The PDK used here is IHP SG13G2 with a modified .lib file: the timing, capacitance and power values were changed, while the .lef, .gds and wire RC files are unchanged. All results below are for the modified .lib, and differ from what the original PDK gives.

`src/rtl/non_restoring_division_datapath.sv`:
```
// Datapath of the unsigned non-restoring divider: A/Q/M registers, iteration counter and result
// registers, sequenced cycle by cycle by the control path's strobes.
module non_restoring_division_datapath #(
    parameter int WIDTH = 8,
    parameter int CNT_W = $clog2(WIDTH + 1)
) (
    input  logic             clk,
    input  logic             rst,
    input  logic [WIDTH-1:0] dividend,
    input  logic [WIDTH-1:0] divisor,
    input  logic             count_enable,
    input  logic             select_A,
    input  logic             select_Q,
    input  logic             ld_A,
    input  logic             ld_Q,
    input  logic             select_add,
    input  logic             shift_left_enable_a,
    input  logic             shift_left_enable_q,
    input  logic             ld_rem_quotient,
    output logic             done,
    output logic             status_correctness_check,
    output logic [WIDTH-1:0] quotient,
    output logic [WIDTH-1:0] remainder,
    output logic             result_valid,
    output logic             div_by_zero
);

    logic [WIDTH:0]   a_reg;
    logic [WIDTH-1:0] q_reg;
    logic [WIDTH-1:0] m_reg;
    logic [CNT_W-1:0] cnt_reg;
    logic             add_mode_reg;
    logic [WIDTH-1:0] quotient_reg;
    logic [WIDTH-1:0] remainder_reg;
    logic             result_valid_reg;
    logic             div_by_zero_reg;

    logic [WIDTH:0]   m_ext;
    logic [WIDTH:0]   a_plus_m;
    logic [WIDTH:0]   alu_res;
    logic             load_cycle;

    assign m_ext      = {1'b0, m_reg};
    assign a_plus_m   = a_reg + m_ext;
    // add_mode remembers the sign of A before the shift: negative A is restored by adding M
    assign alu_res    = (select_add | add_mode_reg) ? a_plus_m : (a_reg - m_ext);
    assign load_cycle = ld_A & ld_Q & select_A & select_Q;

    always_ff @(posedge clk) begin
        if (rst) begin
            a_reg            <= '0;
            q_reg            <= '0;
            m_reg            <= '0;
            cnt_reg          <= '0;
            add_mode_reg     <= 1'b0;
            quotient_reg     <= '0;
            remainder_reg    <= '0;
            result_valid_reg <= 1'b0;
            div_by_zero_reg  <= 1'b0;
        end else begin
            if (ld_A & select_A & ~select_add)
                a_reg <= '0;
            else if (ld_A & select_A & select_add)
                a_reg <= a_plus_m;
            else if (ld_A & ~select_A)
                a_reg <= alu_res;
            else if (shift_left_enable_a) begin
                a_reg        <= {a_reg[WIDTH-1:0], q_reg[WIDTH-1]};
                add_mode_reg <= a_reg[WIDTH];
            end

            if (ld_Q & select_Q)
                q_reg <= dividend;
            else if (ld_Q & ~select_Q)
                q_reg <= {q_reg[WIDTH-1:1], ~alu_res[WIDTH]};
            else if (shift_left_enable_q)
                q_reg <= {q_reg[WIDTH-2:0], 1'b0};

            if (load_cycle) begin
                m_reg           <= divisor;
                cnt_reg         <= CNT_W'(WIDTH);
                add_mode_reg    <= 1'b0;
                div_by_zero_reg <= (divisor == '0);
            end else if (count_enable && (cnt_reg != '0)) begin
                cnt_reg <= cnt_reg - CNT_W'(1);
            end

            result_valid_reg <= ld_rem_quotient;
            if (ld_rem_quotient) begin
                quotient_reg  <= q_reg;
                remainder_reg <= a_reg[WIDTH-1:0];
            end
        end
    end

    // Asserted while the final iteration runs so the control path can branch on the same cycle
    assign done                     = (cnt_reg == CNT_W'(1));
    assign status_correctness_check = a_reg[WIDTH];
    assign quotient                 = quotient_reg;
    assign remainder                = remainder_reg;
    assign result_valid             = result_valid_reg;
    assign div_by_zero              = div_by_zero_reg;

endmodule

```
`config.mk`:
```
export PLATFORM = ihp-sg13g2
export DESIGN_NAME = non_restoring_division_datapath
export DESIGN_NICKNAME = d
export VERILOG_FILES = /design/src/rtl/non_restoring_division_datapath.sv
export SDC_FILE = /design/constraint.sdc
export NUM_CORES = 1
export LEC_CHECK = 0
export ABC_AREA = 0
export BUFFER_PORTS_ARGS = -buffer_cell sg13g2_buf_2
export CORE_AREA = 20 20 119 122
export DETAILED_ROUTE_END_ITERATION = 6
export DIE_AREA = 0 0 139 142
export HOLD_SLACK_MARGIN = 0.12
export LIB_FILES = /design/modified/sg13g2_stdcell_typ_1p20V_25C.lib
export PLACE_DENSITY = 0.8
export SLEW_MARGIN = 30
export SYNTH_ARGS = -nofsm -noshare
export SYNTH_HDL_FRONTEND = slang
export SYNTH_SLANG_ARGS = --single-unit
```
`constraint.sdc`:
```
create_clock -name clk -period 1.6 [get_ports clk]
set_input_delay 0.48 -clock clk [delete_from_list [all_inputs] [get_ports clk]]
set_output_delay 0.48 -clock clk [all_outputs]
set_load 0.005 [all_outputs]
```
`ihp-sg13g2_excerpts/config.mk`:
```
# Some lines of ihp-sg13g2/config.mk
# The design's config.mk overrides what is set with ?=.
export DONT_USE_CELLS += \
sg13g2_lgcp_1 \
sg13g2_sighold \
sg13g2_slgcp_1 \
sg13g2_dfrbp_2
export CORE_MARGIN ?= 17.5
export PLACE_DENSITY ?= 0.65
export MIN_ROUTING_LAYER    ?= Metal2
export MAX_ROUTING_LAYER    ?= Metal5
```
`ihp-sg13g2_excerpts/tech.lef`:
```
# Some lines of ihp-sg13g2/lef/sg13g2_tech.lef
LAYER Metal2
  TYPE ROUTING ;
  DIRECTION VERTICAL ;
  PITCH 0.48 ;
  WIDTH 0.20 ;
END Metal2
LAYER Metal3
  TYPE ROUTING ;
  DIRECTION HORIZONTAL ;
  PITCH 0.42 ;
  WIDTH 0.20 ;
END Metal3
LAYER Metal4
  TYPE ROUTING ;
  DIRECTION VERTICAL ;
  PITCH 0.48 ;
  WIDTH 0.20 ;
END Metal4
LAYER Metal5
  TYPE ROUTING ;
  DIRECTION HORIZONTAL ;
  PITCH 0.42 ;
  WIDTH 0.20 ;
END Metal5
# Some lines of ihp-sg13g2/lef/sg13g2_stdcell.lef
SITE CoreSite
  CLASS CORE ;
  SIZE 0.48 BY 3.78 ;
END CoreSite
```
`ihp-sg13g2_excerpts/setRC.tcl`:
```
# Some lines of ihp-sg13g2/setRC.tcl
# Resistance in kohm and capacitance in pF, per um of wire. Final timing uses extracted values instead.
set_layer_rc -layer Metal2 -resistance 2.53519E-03 -capacitance 1.69121E-04
set_layer_rc -layer Metal3 -resistance 1.54329E-03 -capacitance 1.82832E-04
set_layer_rc -layer Metal4 -resistance 6.31424E-04 -capacitance 1.66454E-04
set_layer_rc -layer Metal5 -resistance 6.84051E-04 -capacitance 8.57431E-05
set_wire_rc -signal -resistance 2.07259E-03 -capacitance 1.73072E-04
set_wire_rc -clock -resistance 2.48603E-03 -capacitance 1.44812E-04
```
`ihp-sg13g2_excerpts/modified/cells.lib`:
```
/* modified .lib: these are not the original PDK's values */
/* Excerpt of the modified library that the flow read. Cells: for some kinds of gate, the type with
   the most instances after synthesis (run 1). It also covers part of the worst setup path after
   synthesis (run 1). Delay tables are given for some arcs of that path, cut to the rows and columns
   near its slews and loads. The other tables are samples, cut to their first index points.
   Everything else is left out. */
/* /design/modified/sg13g2_stdcell_typ_1p20V_25C.lib (modified) */
library (sg13g2_stdcell_typ_1p20V_25C) {
  delay_model : table_lookup;
  capacitive_load_unit (1,pf);
  leakage_power_unit : "1pW";
  time_unit : "1ns";
  voltage_unit : "1V";
  nom_voltage : 1.2;
  power_lut_template (POWER_7x7ds1) {
    variable_1 : input_transition_time;
    variable_2 : total_output_net_capacitance;
  }
  lu_table_template (TIMING_DELAY_7x7ds1) {
    variable_1 : input_net_transition;
    variable_2 : total_output_net_capacitance;
  }
  power_lut_template (passive_POWER_7x1ds1) {
    variable_1 : input_transition_time;
  }
  cell (sg13g2_a21oi_1) {
    area : 9.072;
    cell_leakage_power : 138.517;
    pin (Y) {
      direction : "output";
      function : "!((A1*A2)+B1)";
      timing () {
        related_pin : "A1";
        timing_sense : negative_unate;
        timing_type : combinational;
        cell_rise (TIMING_DELAY_7x7ds1) {
          index_1 ("0.0186, 0.0966");
          index_2 ("0.001, 0.0234");
          values ( \
            "0.0384664, 0.146536", \
            "0.0595712, 0.173153" \
          );
        }
      }
      internal_power () {
        related_pin : "B1";
        rise_power (POWER_7x7ds1) {
          index_1 ("0.0186, 0.0966");
          index_2 ("0.001, 0.0234");
          values ( \
            "0.00229297, 0.00275047", \
            "0.00223219, 0.00249601" \
          );
        }
      }
    }
    pin (A1) {
      direction : "input";
      capacitance : 0.00210974;
    }
    pin (A2) {
      direction : "input";
      capacitance : 0.00213464;
    }
    pin (B1) {
      direction : "input";
      capacitance : 0.0020148;
    }
  }
  cell (sg13g2_and2_1) {
    area : 9.072;
    cell_leakage_power : 148.619;
    pin (X) {
      direction : "output";
      function : "(A*B)";
      timing () {
        related_pin : "A";
        timing_sense : positive_unate;
        timing_type : combinational;
        cell_rise (TIMING_DELAY_7x7ds1) {
          index_1 ("0.0186, 0.0966");
          index_2 ("0.001, 0.0234, 0.039");
          values ( \
            "0.0457453, 0.0932066, 0.123362", \
            "0.0679562, 0.116089, 0.146192" \
          );
        }
      }
    }
    pin (A) {
      direction : "input";
      capacitance : 0.00180522;
    }
    pin (B) {
      direction : "input";
      capacitance : 0.00180065;
    }
  }
  cell (sg13g2_buf_1) {
    area : 7.2576;
    cell_leakage_power : 111.42;
    pin (X) {
      direction : "output";
      function : "A";
      timing () {
        related_pin : "A";
        timing_sense : positive_unate;
        timing_type : combinational;
        cell_fall (TIMING_DELAY_7x7ds1) {
          index_1 ("0.0186, 0.0966, 0.174");
          index_2 ("0.001, 0.0234");
          values ( \
            "0.0453205, 0.0927863", \
            "0.0735139, 0.122237", \
            "0.0906621, 0.140579" \
          );
        }
      }
    }
    pin (A) {
      direction : "input";
      capacitance : 0.00151647;
    }
  }
  cell (sg13g2_dfrbpq_1) {
    area : 48.9888;
    cell_leakage_power : 653.46;
    pin (Q) {
      direction : "output";
      function : "IQ";
      timing () {
        related_pin : "CLK";
        timing_sense : non_unate;
        timing_type : rising_edge;
        cell_rise (TIMING_DELAY_7x7ds1) {
          index_1 ("0.0186, 0.0966, 0.174");
          index_2 ("0.001, 0.0234, 0.039");
          values ( \
            "0.143807, 0.203832, 0.243682", \
            "0.178372, 0.238926, 0.278883", \
            "0.201988, 0.26243, 0.302377" \
          );
        }
      }
    }
    pin (CLK) {
      direction : "input";
      capacitance : 0.00276968;
      internal_power () {
        rise_power (passive_POWER_7x1ds1) {
          index_1 ("0.0186, 0.0966");
          values ( \
            "0.0143608, 0.0138587" \
          );
        }
      }
    }
    pin (D) {
      direction : "input";
      capacitance : 0.00141962;
    }
    pin (RESET_B) {
      direction : "input";
      capacitance : 0.00508666;
    }
    ff (IQ,IQN) {
      clear : "RESET_B'";
      clocked_on : "CLK";
      next_state : "D";
    }
  }
  cell (sg13g2_inv_1) {
    area : 5.4432;
    cell_leakage_power : 57.9629;
    pin (Y) {
      direction : "output";
      function : "!(A)";
      timing () {
        related_pin : "A";
        timing_sense : negative_unate;
        timing_type : combinational;
        cell_rise (TIMING_DELAY_7x7ds1) {
          index_1 ("0.0186, 0.0966");
          index_2 ("0.001, 0.0234, 0.039");
          values ( \
            "0.0164518, 0.0679175, 0.10251", \
            "0.0318667, 0.101903, 0.137874" \
          );
        }
      }
    }
    pin (A) {
      direction : "input";
      capacitance : 0.0028101;
    }
  }
  cell (sg13g2_mux2_1) {
    area : 18.144;
    cell_leakage_power : 290.68;
    pin (X) {
      direction : "output";
      function : "(!S*A0)+(S*A1)";
      timing () {
        related_pin : "A0";
        timing_sense : positive_unate;
        timing_type : combinational;
        cell_rise (TIMING_DELAY_7x7ds1) {
          index_1 ("0.0186, 0.0966");
          index_2 ("0.001, 0.0234, 0.039");
          values ( \
            "0.0552114, 0.104564, 0.135585", \
            "0.0800298, 0.129615, 0.160704" \
          );
        }
      }
    }
    pin (A0) {
      direction : "input";
      capacitance : 0.00264152;
    }
    pin (A1) {
      direction : "input";
      capacitance : 0.00274038;
    }
    pin (S) {
      direction : "input";
      capacitance : 0.00479779;
    }
  }
  cell (sg13g2_nand2_1) {
    area : 7.2576;
    cell_leakage_power : 64.184;
    pin (Y) {
      direction : "output";
      function : "!(A*B)";
      internal_power () {
        related_pin : "B";
        rise_power (POWER_7x7ds1) {
          index_1 ("0.0186, 0.0966, 0.174");
          index_2 ("0.001, 0.0234");
          values ( \
            "0.00329922, 0.00354876", \
            "0.0030412, 0.00331852", \
            "0.00323797, 0.00321422" \
          );
        }
      }
    }
    pin (A) {
      direction : "input";
      capacitance : 0.0024819;
    }
    pin (B) {
      direction : "input";
      capacitance : 0.00256118;
    }
  }
  cell (sg13g2_nand3_1) {
    area : 9.072;
    pin (Y) {
      direction : "output";
      function : "!(A*B*C)";
      timing () {
        related_pin : "C";
        timing_sense : negative_unate;
        timing_type : combinational;
        cell_fall (TIMING_DELAY_7x7ds1) {
          index_1 ("0.0186, 0.0966");
          index_2 ("0.001, 0.0234");
          values ( \
            "0.0577226, 0.194438", \
            "0.0837218, 0.226001" \
          );
        }
      }
    }
    pin (A) {
      direction : "input";
      capacitance : 0.0024766;
    }
    pin (B) {
      direction : "input";
      capacitance : 0.00258816;
    }
    pin (C) {
      direction : "input";
      capacitance : 0.00256209;
    }
  }
  cell (sg13g2_nor2_1) {
    area : 7.2576;
    cell_leakage_power : 110.288;
    pin (Y) {
      direction : "output";
      function : "!(A+B)";
      timing () {
        related_pin : "A";
        timing_sense : negative_unate;
        timing_type : combinational;
        cell_rise (TIMING_DELAY_7x7ds1) {
          index_1 ("0.0186, 0.0966, 0.174");
          index_2 ("0.001, 0.0234");
          values ( \
            "0.0268467, 0.110667", \
            "0.0419908, 0.130586", \
            "0.0502195, 0.147965" \
          );
        }
      }
    }
    pin (A) {
      direction : "input";
      capacitance : 0.00258458;
    }
    pin (B) {
      direction : "input";
      capacitance : 0.0024812;
    }
  }
  cell (sg13g2_o21ai_1) {
    area : 9.072;
    cell_leakage_power : 211.489;
    pin (Y) {
      direction : "output";
      function : "!((A1+A2)*B1)";
      timing () {
        related_pin : "A2";
        timing_sense : negative_unate;
        timing_type : combinational;
        cell_rise (TIMING_DELAY_7x7ds1) {
          index_1 ("0.0966, 0.174");
          index_2 ("0.001, 0.0234, 0.039");
          values ( \
            "0.0975661, 0.279711, 0.399285", \
            "0.120482, 0.318342, 0.438402" \
          );
        }
      }
    }
    pin (A1) {
      direction : "input";
      capacitance : 0.00222522;
    }
    pin (A2) {
      direction : "input";
      capacitance : 0.0022048;
    }
    pin (B1) {
      direction : "input";
      capacitance : 0.00211836;
    }
  }
  cell (sg13g2_or2_1) {
    area : 9.072;
    cell_leakage_power : 168.896;
    pin (X) {
      direction : "output";
      function : "(A+B)";
    }
    pin (A) {
      direction : "input";
      capacitance : 0.00229594;
    }
    pin (B) {
      direction : "input";
      capacitance : 0.00213632;
    }
  }
  cell (sg13g2_or3_1) {
    area : 12.7008;
    pin (X) {
      direction : "output";
      function : "(A+B+C)";
      timing () {
        related_pin : "A";
        timing_sense : positive_unate;
        timing_type : combinational;
        cell_rise (TIMING_DELAY_7x7ds1) {
          index_1 ("0.0966, 0.174");
          index_2 ("0.001, 0.0234");
          values ( \
            "0.108605, 0.178681", \
            "0.137236, 0.208437" \
          );
        }
      }
    }
    pin (A) {
      direction : "input";
      capacitance : 0.00241263;
    }
    pin (B) {
      direction : "input";
      capacitance : 0.0023507;
    }
    pin (C) {
      direction : "input";
      capacitance : 0.00223486;
    }
  }
  cell (sg13g2_tiehi) {
    area : 7.2576;
    cell_leakage_power : 83.0345;
    pin (L_HI) {
      direction : "output";
      function : "1";
    }
  }
  cell (sg13g2_xnor2_1) {
    area : 14.5152;
    cell_leakage_power : 216.191;
    pin (Y) {
      direction : "output";
      function : "!(A^B)";
      timing () {
        related_pin : "A";
        timing_sense : non_unate;
        timing_type : combinational;
        cell_rise (TIMING_DELAY_7x7ds1) {
          index_1 ("0.0186, 0.0966, 0.174");
          index_2 ("0.001, 0.0234");
          values ( \
            "0.0462367, 0.158453", \
            "0.0696471, 0.185796", \
            "0.0841901, 0.209412" \
          );
        }
      }
    }
    pin (A) {
      direction : "input";
      capacitance : 0.00539692;
    }
    pin (B) {
      direction : "input";
      capacitance : 0.00488478;
    }
  }
}
```
(results with the modified .lib)
* Cells and area after synthesis (run 1), for the excerpt's cell types
Instances and area:
- nand2_1 | count 60, total area 435.5 sq um
- dfrbpq_1 | count 48, total area 2351.5 sq um
- a21oi_1 | count 42, total area 381.0 sq um
- nor2_1 | count 41, total area 297.6 sq um
- o21ai_1 | count 33, total area 299.4 sq um
- buf_1 | count 21, total area 152.4 sq um
- inv_1 | count 13, total area 70.8 sq um
- xnor2_1 | count 10, total area 145.2 sq um
- nand3_1 | count 8, total area 72.6 sq um
- or2_1 | count 8, total area 72.6 sq um
- and2_1 | count 6, total area 54.4 sq um
- or3_1 | count 2, total area 25.4 sq um
- mux2_1 | count 1, total area 18.1 sq um
- tiehi | count 1, total area 7.3 sq um
- other types (18) | count 101, total area 1103.0 sq um
- total | count 395, total area 5486.6 sq um

* Slew, load and delay along the worst setup path after synthesis (run 1)
No wires, ideal clock.
Launch: kind in2reg, arrival at the input port 0.4800 ns
Arcs:
- buf_1 | pins A -> X, transitions fall -> fall, slew at the input 0.0000 ns, fanout 7, output load 0.0169 pF, arc delay 0.0720 ns, output arrival 0.5520 ns
- inv_1 | pins A -> Y, transitions fall -> rise, slew at the input 0.0520 ns, fanout 6, output load 0.0148 pF, arc delay 0.0597 ns, output arrival 0.6117 ns
- nand2_1 | pins A -> Y, transitions rise -> fall, slew at the input 0.0578 ns, fanout 8, output load 0.0166 pF, arc delay 0.1149 ns, output arrival 0.7266 ns
- o21ai_1 | pins A2 -> Y, transitions fall -> rise, slew at the input 0.1090 ns, fanout 3, output load 0.0073 pF, arc delay 0.1534 ns, output arrival 0.8799 ns
- or3_1 | pins A -> X, transitions rise -> rise, slew at the input 0.1316 ns, fanout 1, output load 0.0027 pF, arc delay 0.1268 ns, output arrival 1.0067 ns
- nand3_1 | pins C -> Y, transitions rise -> fall, slew at the input 0.0278 ns, fanout 1, output load 0.0014 pF, arc delay 0.0634 ns, output arrival 1.0702 ns
At the end point: arrival 1.0702 ns, data required time 1.4852 ns, setup slack 0.4150 ns

(results with the modified .lib)
==> summary.txt, run 1 <==
Finish
  – Share of layout cells above drive strength 1: 12.6%
  – Fin cells: 492
  – Max reg flops: 9
  – Nets@finish: 521
  – N_diodes: 0
  – Synth-to-layout area growth: 15.1%
  – Area occupied by registers: 2350 um2
  – Util after Layout: 65.3%
  – Design Area, Final: 6320 um2
  – Fill cells: 513
  – Area occupied by multi-input gates: 2850 um2

Placement
  – DP Cell Count: 483
  – Routability cong.: 0.512
  – Area after DPL: 6190 um2
  – PortBufs: 46
  – DPL Wire Length: 8020 um

Clock network
  – Post-cts sizing count: 0
  – Clock Tree Buf Depth: 2
  – # hold bufs at CTS: 0
  – TritonCTS Buffers: 9
  – CTS Sinks: 48
  – Post-CTS Setup Repair Bufs: 0
  – Root buf cell: buf_4
  – Htree depth: 3
  – CTS tree: done
  – Clock transition at path regs: 40 ps
  – Clock Latency Late Sink: 180 ps

Floorplanning
  – Initial Util: 56.7%
  – Die area: 19,700 um2
  – Tap cell count: 0
  – IO Count: 47
  – Core Area: 9670 um2
  – Die extent in y: 142 um
  – Row Count: 26
  – Die W: 139 um

Worst setup path
  – Max FO, Critical Path: 8
  – Reg2Reg Capture Point: q_reg[0]$_SDFFE_PP0P_
  – Crit path capture: q_reg[0]$_SDFFE_PP0P_
  – Critical Path Start: a_reg[1]$_SDFFE_PP0P_
  – Kind of critical path: reg -> reg
  – CP Capture Type: register
  – Req. time, crit path: 1660 ps
  – Critical Path Start Type: register
  – Worst Reg-to-Reg Cells: 9
  – Worst R2R Setup Slack: 230 ps
  – R2R Path Start: a_reg[1]$_SDFFE_PP0P_
  – Critical Path AT: 1430 ps

Power and ir drop
  – Power per cell area: 487 nW/um2
  – Pwr Total: 3080 uW
  – Leakage: 0.318 uW
  – Worst VDD drop: 4.67 mV

Route
  – Routed len/inst: 20.4 um
  – DRC Markers: 0
  – Drt pass-1 iters: 4
  – Routed vias/inst: 5.73
  – Post-Route WL: 10,000 um
  – DRT iter0 DRCs: 163
  – Via count of the routed design: 2,821
  – DRT antenna net count: 0

Run status
  – Status: completed

Timing
  – FMAX: 0.728 GHz
  – Max-fanout violation count: 0
  – Worst rel slew slack: 85.4%
  – RSZ-0062 raised after global routing: false
  – Final Hold Fails: 0
  – Worst slew pin tran: 367 ps
  – TNS Setup: 0 ps
  – Skew final: 3.69 ps
  – Final min period: 1370 ps
  – Tcrit/Tclk final: 85.9%
  – Final Max Tran Viols: 0
  – Final setup fails: 0

Logic synthesis
  – Sequential area share after synthesis: 42.9%
  – Synth top area share: 42.9%
  – Cells after synthesis: 395
  – Ranking of synthesized cells by area: dfrbpq_1 43%, nand2_1 7.9%, a21oi_1 6.9%
  – Netlist cell types: 32
  – Synth area leader: dfrbpq_1
  – Avg Inst Size Synth: 13.9 um2
  – Synth Register Bits: 48
  – Post-synthesis cell area: 5490 um2
  – Warnings, synthesis: 1

GRT
  – Congestion Overflow GR: 0
  – Gr usage total: 6.99%
  – First-pass GRT wire length: 16,000 um
  – Initial antenna violation count: 0
  – Largest net degree at the start of global routing: 9
  – Vias in the first global route: 2,798

Run
  – Max-cap violations: 0

Worst hold path
  – Class of the worst hold path: reg -> reg
-- cell usage in the layout, fill, tap and decap left out, drive strengths merged, types with 10 or more instances in the layout --
master and n:
buf 75, nand2 60, dfrbpq 48, tiehi 48, a21oi 43, nor2 41, o21ai 33, nand2b 30
nor3 17, inv 13, nor2b 13, xnor2 10
-- worst max-delay path, cell delays in order, from the launching register on --
cell and delay [ps]:
dfrbpq_1 210, a22oi_1 100, or2_1 120, o21ai_1 80, a221oi_1 250, nor3_2 80
nor3_2 70, nand4_1 130, xor2_1 120, o21ai_1 100
-- metrics by stage --
stage / hold WS [ps] / setup WS (ps)
after floorplan: 232 / 415
after global routing: 265 / 69.6
final: 259 / 226
after global placement: 246 / 274
after CTS: 259 / 236
after detailed placement: 249 / 244
-- cell families (layout without fill, tap and decap cells) --
logic type	Yosys count	in the layout	share of synthesized area, %
buffers and inverters	38	88	4.99
and+or+nand+nor	200	200	31.3
muxes	1	1	0.331
AOI/OAI and AO/OA	92	92	16.5
xor gates and xnor gates	15	15	3.97
other	1	48	0.132
DFF	48	48	42.9
-- power breakdown --
part	switching, uW	internal [uW]
Clock	229	332
Combinational	134	157
Sequential	30.5	2190
-- Yosys cell counts (all sizes together) --
library cell / number
nand3: 8
nor4: 5
inv: 13
o21ai: 33
nand2: 60
or3: 2
xor2: 5
a221oi: 8
or4: 1
nor3: 17
tiehi: 1
nand3b: 3
buf: 25
or2: 8
mux2: 1
and2: 6
nand4: 5
nor2: 41
xnor2: 10
nand2b: 30
dfrbpq: 48
nor2b: 13
and3: 1
a21o: 3
a22oi: 5
a21oi: 43
-- routing by layer --
metal,track usage (%),vias up,wire length (um)
Metal1,-,1514,-
Metal2,17.4,1220,5270
Metal4,0,0,360
Metal3,11.4,87,4400
Metal5,0,-,0
-- cell type report --
class | instances | share of cell area [%]
multi-input combinational | 308 | 45.2
inverter | 13 | 1.12
timing repair buffer | 66 | 8.90
tie | 48 | 5.51
sequential | 48 | 37.2
clock buffer | 9 | 2.07
-- how the worst min path moves through the flow --
stage	start	endpoint	slack, ps	cells after the start
2_1_floorplan	q_reg[7]$_SDFFE_PP0P_	q_reg[7]$_SDFFE_PP0P_	230	2
3_3_place_gp	q_reg[6]$_SDFFE_PP0P_	q_reg[6]$_SDFFE_PP0P_	250	2
3_5_place_dp	q_reg[6]$_SDFFE_PP0P_	q_reg[6]$_SDFFE_PP0P_	250	2
4_1_cts	q_reg[6]$_SDFFE_PP0P_	q_reg[7]$_SDFFE_PP0P_	260	2
5_1_grt	q_reg[2]$_SDFFE_PP0P_	q_reg[2]$_SDFFE_PP0P_	260	2
6_report	q_reg[6]$_SDFFE_PP0P_	q_reg[6]$_SDFFE_PP0P_	260	2
Power figures use the tool's default switching activity.
==> inputs of run 2 (changes only) <==
--- a/config.mk
+++ b/config.mk
@@ -7,9 +7,9 @@
 export LEC_CHECK = 0
 export ABC_AREA = 0
 export BUFFER_PORTS_ARGS = -buffer_cell sg13g2_buf_2
-export CORE_AREA = 20 20 119 122
+export CORE_AREA = 18 18 117 120
 export DETAILED_ROUTE_END_ITERATION = 6
-export DIE_AREA = 0 0 139 142
+export DIE_AREA = 0 0 135 138
 export HOLD_SLACK_MARGIN = 0.12
 export LIB_FILES = /design/modified/sg13g2_stdcell_typ_1p20V_25C.lib
 export PLACE_DENSITY = 0.8
(results with the modified .lib)
==> summary.txt, run 2 (synthesized netlist as in run 1, its figures left out) <==
GRT
  – Initial antenna violation count: 0 (unchanged)
  – First-pass GRT wire length: 16,800 um (+5.2%)
  – Gr usage total: 7.98% (+0.99 points)
  – Vias in the first global route: 2,818 (+0.71%)
  – Congestion Overflow GR: 0 (unchanged)
  – Largest net degree at the start of global routing: 9 (unchanged)

Clock network
  – Post-CTS Setup Repair Bufs: 0 (unchanged)
  – CTS Sinks: 48 (unchanged)
  – # hold bufs at CTS: 0 (unchanged)
  – Post-cts sizing count: 0 (unchanged)
  – Root buf cell: buf_4
  – Clock Latency Late Sink: 180 ps (about the same)
  – Clock transition at path regs: 40 ps (about the same)
  – CTS tree: done
  – Clock Tree Buf Depth: 2 (unchanged)
  – TritonCTS Buffers: 9 (unchanged)
  – Htree depth: 3 (unchanged)

Run status
  – Status: completed

Timing
  – Worst Slack Setup Final: 235 ps (+8.67 ps)
  – Worst slew pin tran: 327 ps (-40.1 ps)
  – Max-fanout violation count: 0 (unchanged)
  – Final Hold Fails: 0 (unchanged)
  – RSZ-0062 raised after global routing: false
  – Final min period: 1360 ps (-8.67 ps)
  – TNS Setup: 0 ps (unchanged)
  – Tcrit/Tclk final: 85.3% (-0.54 points)
  – FMAX: 0.733 GHz (+0.63%)
  – Skew final: 6.47 ps (+2.78 ps)
  – Worst rel slew slack: 87.0% (+1.6 points)
  – Final setup fails: 0 (unchanged)
  – Final Max Tran Viols: 0 (unchanged)

Finish
  – N_diodes: 0 (unchanged)
  – Design Area, Final: 6320 um2 (unchanged)
  – Max reg flops: 9 (unchanged)
  – Fin cells: 492 (unchanged)
  – Nets@finish: 521 (unchanged)
  – Area occupied by registers: 2350 um2 (unchanged)
  – Fill cells: 519 (+1.2%)
  – Share of layout cells above drive strength 1: 12.6% (unchanged)
  – Leading cell types in the layout, fill and taps excluded: 60 x nand2_1, 48 x dfrbpq_1, 48 x tiehi, 46 x buf_2, 42 x a21oi_1
  – Commonest non-fill, non-tap cell in the layout: nand2_1
  – Area occupied by multi-input gates: 2850 um2 (unchanged)
  – Synth-to-layout area growth: 15.1% (unchanged)

Worst setup path
  – Critical Path Start Type: register
  – Req. time, crit path: 1680 ps (+20 ps)
  – CP max stage delay: 210 ps (-40 ps)
  – Crit-path slowest cell: dfrbpq_1
  – Critical Path AT: 1440 ps (about the same)
  – Max FO, Critical Path: 6 (-2)
  – CP delay by family, top: compound AO/OA/AOI/OAI gates
  – Critical Path Start: m_reg[0]$_SDFFE_PP0P_
  – Kind of critical path: reg -> reg
  – CP Capture Type: register
  – Cells along the critical path: nor2b_2, a21oi_2, a221oi_1, a221oi_1, nor3_2, o21ai_1, o21ai_1, or4_1, nand3_1
  – R2R Path Start: m_reg[0]$_SDFFE_PP0P_
  – WP buf/inv: 0 (unchanged)

Placement
  – Area after DPL: 6190 um2 (unchanged)
  – Place WS: 283 ps (+39.3 ps)
  – PortBufs: 46 (unchanged)
  – Routability cong.: 0.518 (+1.2%)
  – DP Cell Count: 483 (unchanged)
  – DPL Wire Length: 8300 um (+3.4%)

Route
  – Metal3 wire length: 4400 um (-0.18%)
  – Routed len/inst: 21.3 um (+4.3%)
  – DRC Markers: 0 (unchanged)
  – Wl on Metal2: 5520 um (+4.7%)
  – Post-Route WL: 10,500 um (+4.3%)
  – DRT iter0 DRCs: 170 (+4.3%)
  – Routed vias/inst: 5.77 (+0.67%)
  – Drt pass-1 iters: 5 (+1)
  – Top sig layer: Metal5
  – DRT antenna net count: 0 (unchanged)
  – Via count of the routed design: 2,840 (+0.67%)
  – Metal4 WL: 515 um (+43%)

Floorplanning
  – Die area: 18,600 um2 (-5.6%)
  – Die W: 135 um (-2.9%)
  – Core Area: 9670 um2 (unchanged)
  – Tap cell count: 0 (unchanged)
  – Die extent in y: 138 um (-2.8%)
  – IO Count: 47 (unchanged)
  – Initial Util: 56.7% (unchanged)
  – Row Count: 26 (unchanged)

Power and ir drop
  – Leakage: 0.316 uW (-0.53%)
  – Worst VDD drop: 6.25 mV (+34%)
  – Clock Power Share: 18.6% (+0.4 points)
  – Power per cell area: 490 nW/um2 (+0.62%)
  – Part of the power in registers: 71.8% (-0.5 points)
  – Sw Ratio: 13.4% (+0.55 points)
  – P_sw: 414 uW (+4.9%)
  – Internal power: 2680 uW (about the same)
  – Logic pwr share: 9.6% (about the same)

Run
  – Max-cap violations: 0 (unchanged)

Worst hold path
  – Hold Path Origin: q_reg[3]$_SDFFE_PP0P_
  – Class of the worst hold path: reg -> reg
-- run 2: cell counts in the layout (fill, tap and decap cells not counted) --
Identical to the previous run, type by type.
-- run 2: routing by layer --
metal,up-vias,track usage (%)
Metal1,1511,-
Metal2,1241,20.7
Metal3,85,11.9
Metal4,3,0.196
Metal5,-,0
-- run 2: cell type report --
type / count / share of cell area [%]
multi-input cells: 308 / 45.2
flip-flops and latches: 48 / 37.2
repair buffers: 66 / 8.90
tie cells: 48 / 5.51
clock buffers: 9 / 2.07
inverters: 13 / 1.12
-- run 2: worst reg2reg max path: cells and delay by family (launching register included) --
| kind | cells | stage delay (ps) |
|---|---|---|
| compound gates | 5 | 630 |
| flops | 1 | 210 |
| simple gates | 4 | 420 |
-- run 2: power groups by stage --
stage	clock network (uW)	logic (uW)	registers, uW
floorplan	0	213	2230
global placement	0	282	2250
detailed placement	0	290	2250
CTS	592	292	2220
global route	638	327	2230
finish	576	296	2220
-- run 2: final timing paths --
check	cells after the start	to	slack (ps)
setup / recovery	9	a_reg[8]$_SDFFE_PP0P_	240
hold reg to reg	2	q_reg[3]$_SDFFE_PP0P_	260
setup reg to reg	9	a_reg[8]$_SDFFE_PP0P_	240
hold / removal	2	q_reg[3]$_SDFFE_PP0P_	260
-- run 2: through the flow --
step,hold slack [ps],utilization [%],power (uW)
floorplan,232,-,2440
global placement,246,64.0,2530
detailed placement,245,64.0,2540
CTS,256,65.3,3110
global route,273,65.3,3190
finish,256,65.3,3100
==> inputs of run 3 (changes only) <==
--- a/config.mk
+++ b/config.mk
@@ -7,12 +7,12 @@
 export LEC_CHECK = 0
 export ABC_AREA = 0
 export BUFFER_PORTS_ARGS = -buffer_cell sg13g2_buf_2
-export CORE_AREA = 18 18 117 120
+export CORE_AREA = 18 18 157 91
 export DETAILED_ROUTE_END_ITERATION = 6
-export DIE_AREA = 0 0 135 138
+export DIE_AREA = 0 0 175 109
 export HOLD_SLACK_MARGIN = 0.12
 export LIB_FILES = /design/modified/sg13g2_stdcell_typ_1p20V_25C.lib
-export PLACE_DENSITY = 0.8
+export PLACE_DENSITY = 0.81
 export SLEW_MARGIN = 30
 export SYNTH_ARGS = -nofsm -noshare
 export SYNTH_HDL_FRONTEND = slang
(results with the modified .lib)
==> summary.txt, run 3 (synthesized netlist as in run 1, its figures left out) <==
Placement
  – Routability cong.: 0.522 (+0.71%)
  – DPL Wire Length: 8830 um (+6.3%)
  – Area after DPL: 6190 um2 (unchanged)
  – PortBufs: 46 (unchanged)

GRT
  – First-pass GRT wire length: 17,700 um (+5.2%)
  – Vias in the first global route: 2,954 (+4.8%)
  – Initial antenna violation count: 0 (unchanged)
  – Gr usage total: 7.91% (-0.069 points)
  – Largest net degree at the start of global routing: 9 (unchanged)
  – Congestion Overflow GR: 0 (unchanged)

Finish
  – Max reg flops: 9 (unchanged)
  – Commonest non-fill, non-tap cell in the layout: nand2_1
  – Nets@finish: 521 (unchanged)
  – N_diodes: 0 (unchanged)
  – Leading cell types in the layout, fill and taps excluded: 60 x nand2_1, 48 x dfrbpq_1, 48 x tiehi, 46 x buf_2, 42 x a21oi_1
  – Synth-to-layout area growth: 16.6%
  – Design Area, Final: 6400 um2 (+1.3%)
  – Share of layout cells above drive strength 1: 12.6% (unchanged)

Worst setup path
  – Worst Reg-to-Reg Cells: 9 (unchanged)
  – R2R Path Start: a_reg[1]$_SDFFE_PP0P_
  – Critical Path Start: a_reg[1]$_SDFFE_PP0P_
  – Critical Path Start Type: register
  – Max FO, Critical Path: 8 (+2)
  – Crit path capture: q_reg[0]$_SDFFE_PP0P_
  – CP Capture Type: register
  – Reg2Reg Capture Point: q_reg[0]$_SDFFE_PP0P_
  – Worst R2R Setup Slack: 170 ps (-70 ps)
  – Req. time, crit path: 1610 ps (-70 ps)
  – Kind of critical path: reg -> reg
  – Critical Path AT: 1450 ps (about the same)

Clock network
  – Clock Latency Late Sink: 130 ps (-50 ps)
  – Clock Tree Buf Depth: 2 (unchanged)
  – Root buf cell: buf_8
  – Clock transition at path regs: 30 ps (about the same)
  – TritonCTS Buffers: 9 (unchanged)
  – Post-CTS Setup Repair Bufs: 0 (unchanged)
  – CTS tree: done
  – Htree depth: 3 (unchanged)
  – CTS Sinks: 48 (unchanged)
  – # hold bufs at CTS: 0 (unchanged)
  – Post-cts sizing count: 0 (unchanged)

Floorplanning
  – Die extent in y: 109 um (-21%)
  – Tap cell count: 0 (unchanged)
  – IO Count: 47 (unchanged)
  – Core Area: 9960 um2 (+3.0%)
  – Die area: 19,100 um2 (+2.4%)
  – Die W: 175 um (+30%)
  – Row Count: 19 (-27%)
  – Initial Util: 55.1% (-1.7 points)

Route
  – Metal3 wire length: 5350 um (+22%)
  – Post-Route WL: 11,100 um (+5.6%)
  – Via count of the routed design: 2,830 (-0.35%)
  – Routed vias/inst: 5.75 (-0.35%)
  – Metal4 WL: 259 um (-50%)
  – Wl on Metal2: 5440 um (-1.4%)
  – DRT iter0 DRCs: 204 (+20%)
  – DRT antenna net count: 0 (unchanged)
  – Drt pass-1 iters: 4 (-1)
  – Routed len/inst: 22.5 um (+5.6%)
  – DRC Markers: 0 (unchanged)

Timing
  – Worst rel slew slack: 83.8% (-3.2 points)
  – Final min period: 1430 ps (+67.8 ps)
  – Skew final: 3.72 ps (-2.75 ps)
  – FMAX: 0.698 GHz (-4.7%)
  – TNS Setup: 0 ps (unchanged)
  – Tcrit/Tclk final: 89.6% (+4.2 points)
  – Final setup fails: 0 (unchanged)
  – Max-fanout violation count: 0 (unchanged)
  – Final Hold Fails: 0 (unchanged)
  – RSZ-0062 raised after global routing: false
  – Final Max Tran Viols: 0 (unchanged)
  – Worst slew pin tran: 407 ps (+79.9 ps)

Worst hold path
  – Class of the worst hold path: reg -> reg

Run
  – Max-cap violations: 0 (unchanged)

Power and ir drop
  – Pwr Total: 3470 uW (+12%)
  – Leakage: 0.341 uW (+7.8%)
  – Worst VDD drop: 14.7 mV (+140%)
  – Power per cell area: 542 nW/um2 (+11%)

Run status
  – Status: completed
[run 3: cell count changes in the layout (fill, tap and decap cells not counted)]
| cell | delta |
|---|---|
| buf_4 | -9 |
| buf_8 | +9 |
[run 3: metal layers]
layer / part of all wire (%) / track usage [%]
Metal2: 49 / 18.2
Metal3: 48 / 13.9
Metal4: 2.3 / 0
Metal5: 0 / 0
[run 3: final cells by class]
| cell class | count | area, um2 |
|---|---|---|
| fillers | 520 | 3560 |
| multi-input cells | 308 | 2850 |
| flip-flops and latches | 48 | 2350 |
| repair buffers | 66 | 562 |
| tie cells | 48 | 348 |
| clock buffers | 9 | 212 |
| inverters | 13 | 70.8 |
[run 3: power breakdown]
part | internal (uW) | switching (uW) | total (uW)
registers | 2200 | 33.8 | 2230
logic | 158 | 141 | 298
clock network | 663 | 274 | 938
total | 3020 | 449 | 3470
[run 3: worst min-delay path by stage]
| stage | depth (start not counted) | endpoint | start | slack [ps] |
|---|---|---|---|---|
| finish | 2 | remainder[4]$_SDFFE_PP0P_ | remainder[4]$_SDFFE_PP0P_ | 270 |
| global placement | 2 | q_reg[1]$_SDFFE_PP0P_ | q_reg[1]$_SDFFE_PP0P_ | 250 |
| CTS | 2 | quotient[6]$_SDFFE_PP0P_ | quotient[6]$_SDFFE_PP0P_ | 260 |
| global route | 2 | q_reg[6]$_SDFFE_PP0P_ | q_reg[6]$_SDFFE_PP0P_ | 280 |
| detailed placement | 2 | q_reg[2]$_SDFFE_PP0P_ | q_reg[2]$_SDFFE_PP0P_ | 260 |
| floorplan | 2 | q_reg[7]$_SDFFE_PP0P_ | q_reg[7]$_SDFFE_PP0P_ | 230 |
[run 3: per-stage QoR]
step | hold slack (ps) | setup slack, ps | std cells | util [%]
2_1_floorplan | 232 | 415 | 442 | -
3_3_place_gp | 247 | 224 | 483 | 62.1
3_5_place_dp | 256 | 187 | 483 | 62.1
4_1_cts | 265 | 177 | 492 | 64.2
5_1_grt | 281 | 4.12 | 492 | 64.2
6_report | 266 | 167 | 492 | 64.2
[run 3: critical path, cell delays in order, from the launching register on]
cell      delay [ps]
dfrbpq_1         210
a22oi_1          110
or2_1            130
o21ai_1          100
a221oi_1         280
nor3_2            80
nor3_2            70
nand4_1          130
xor2_1           110
o21ai_1          100
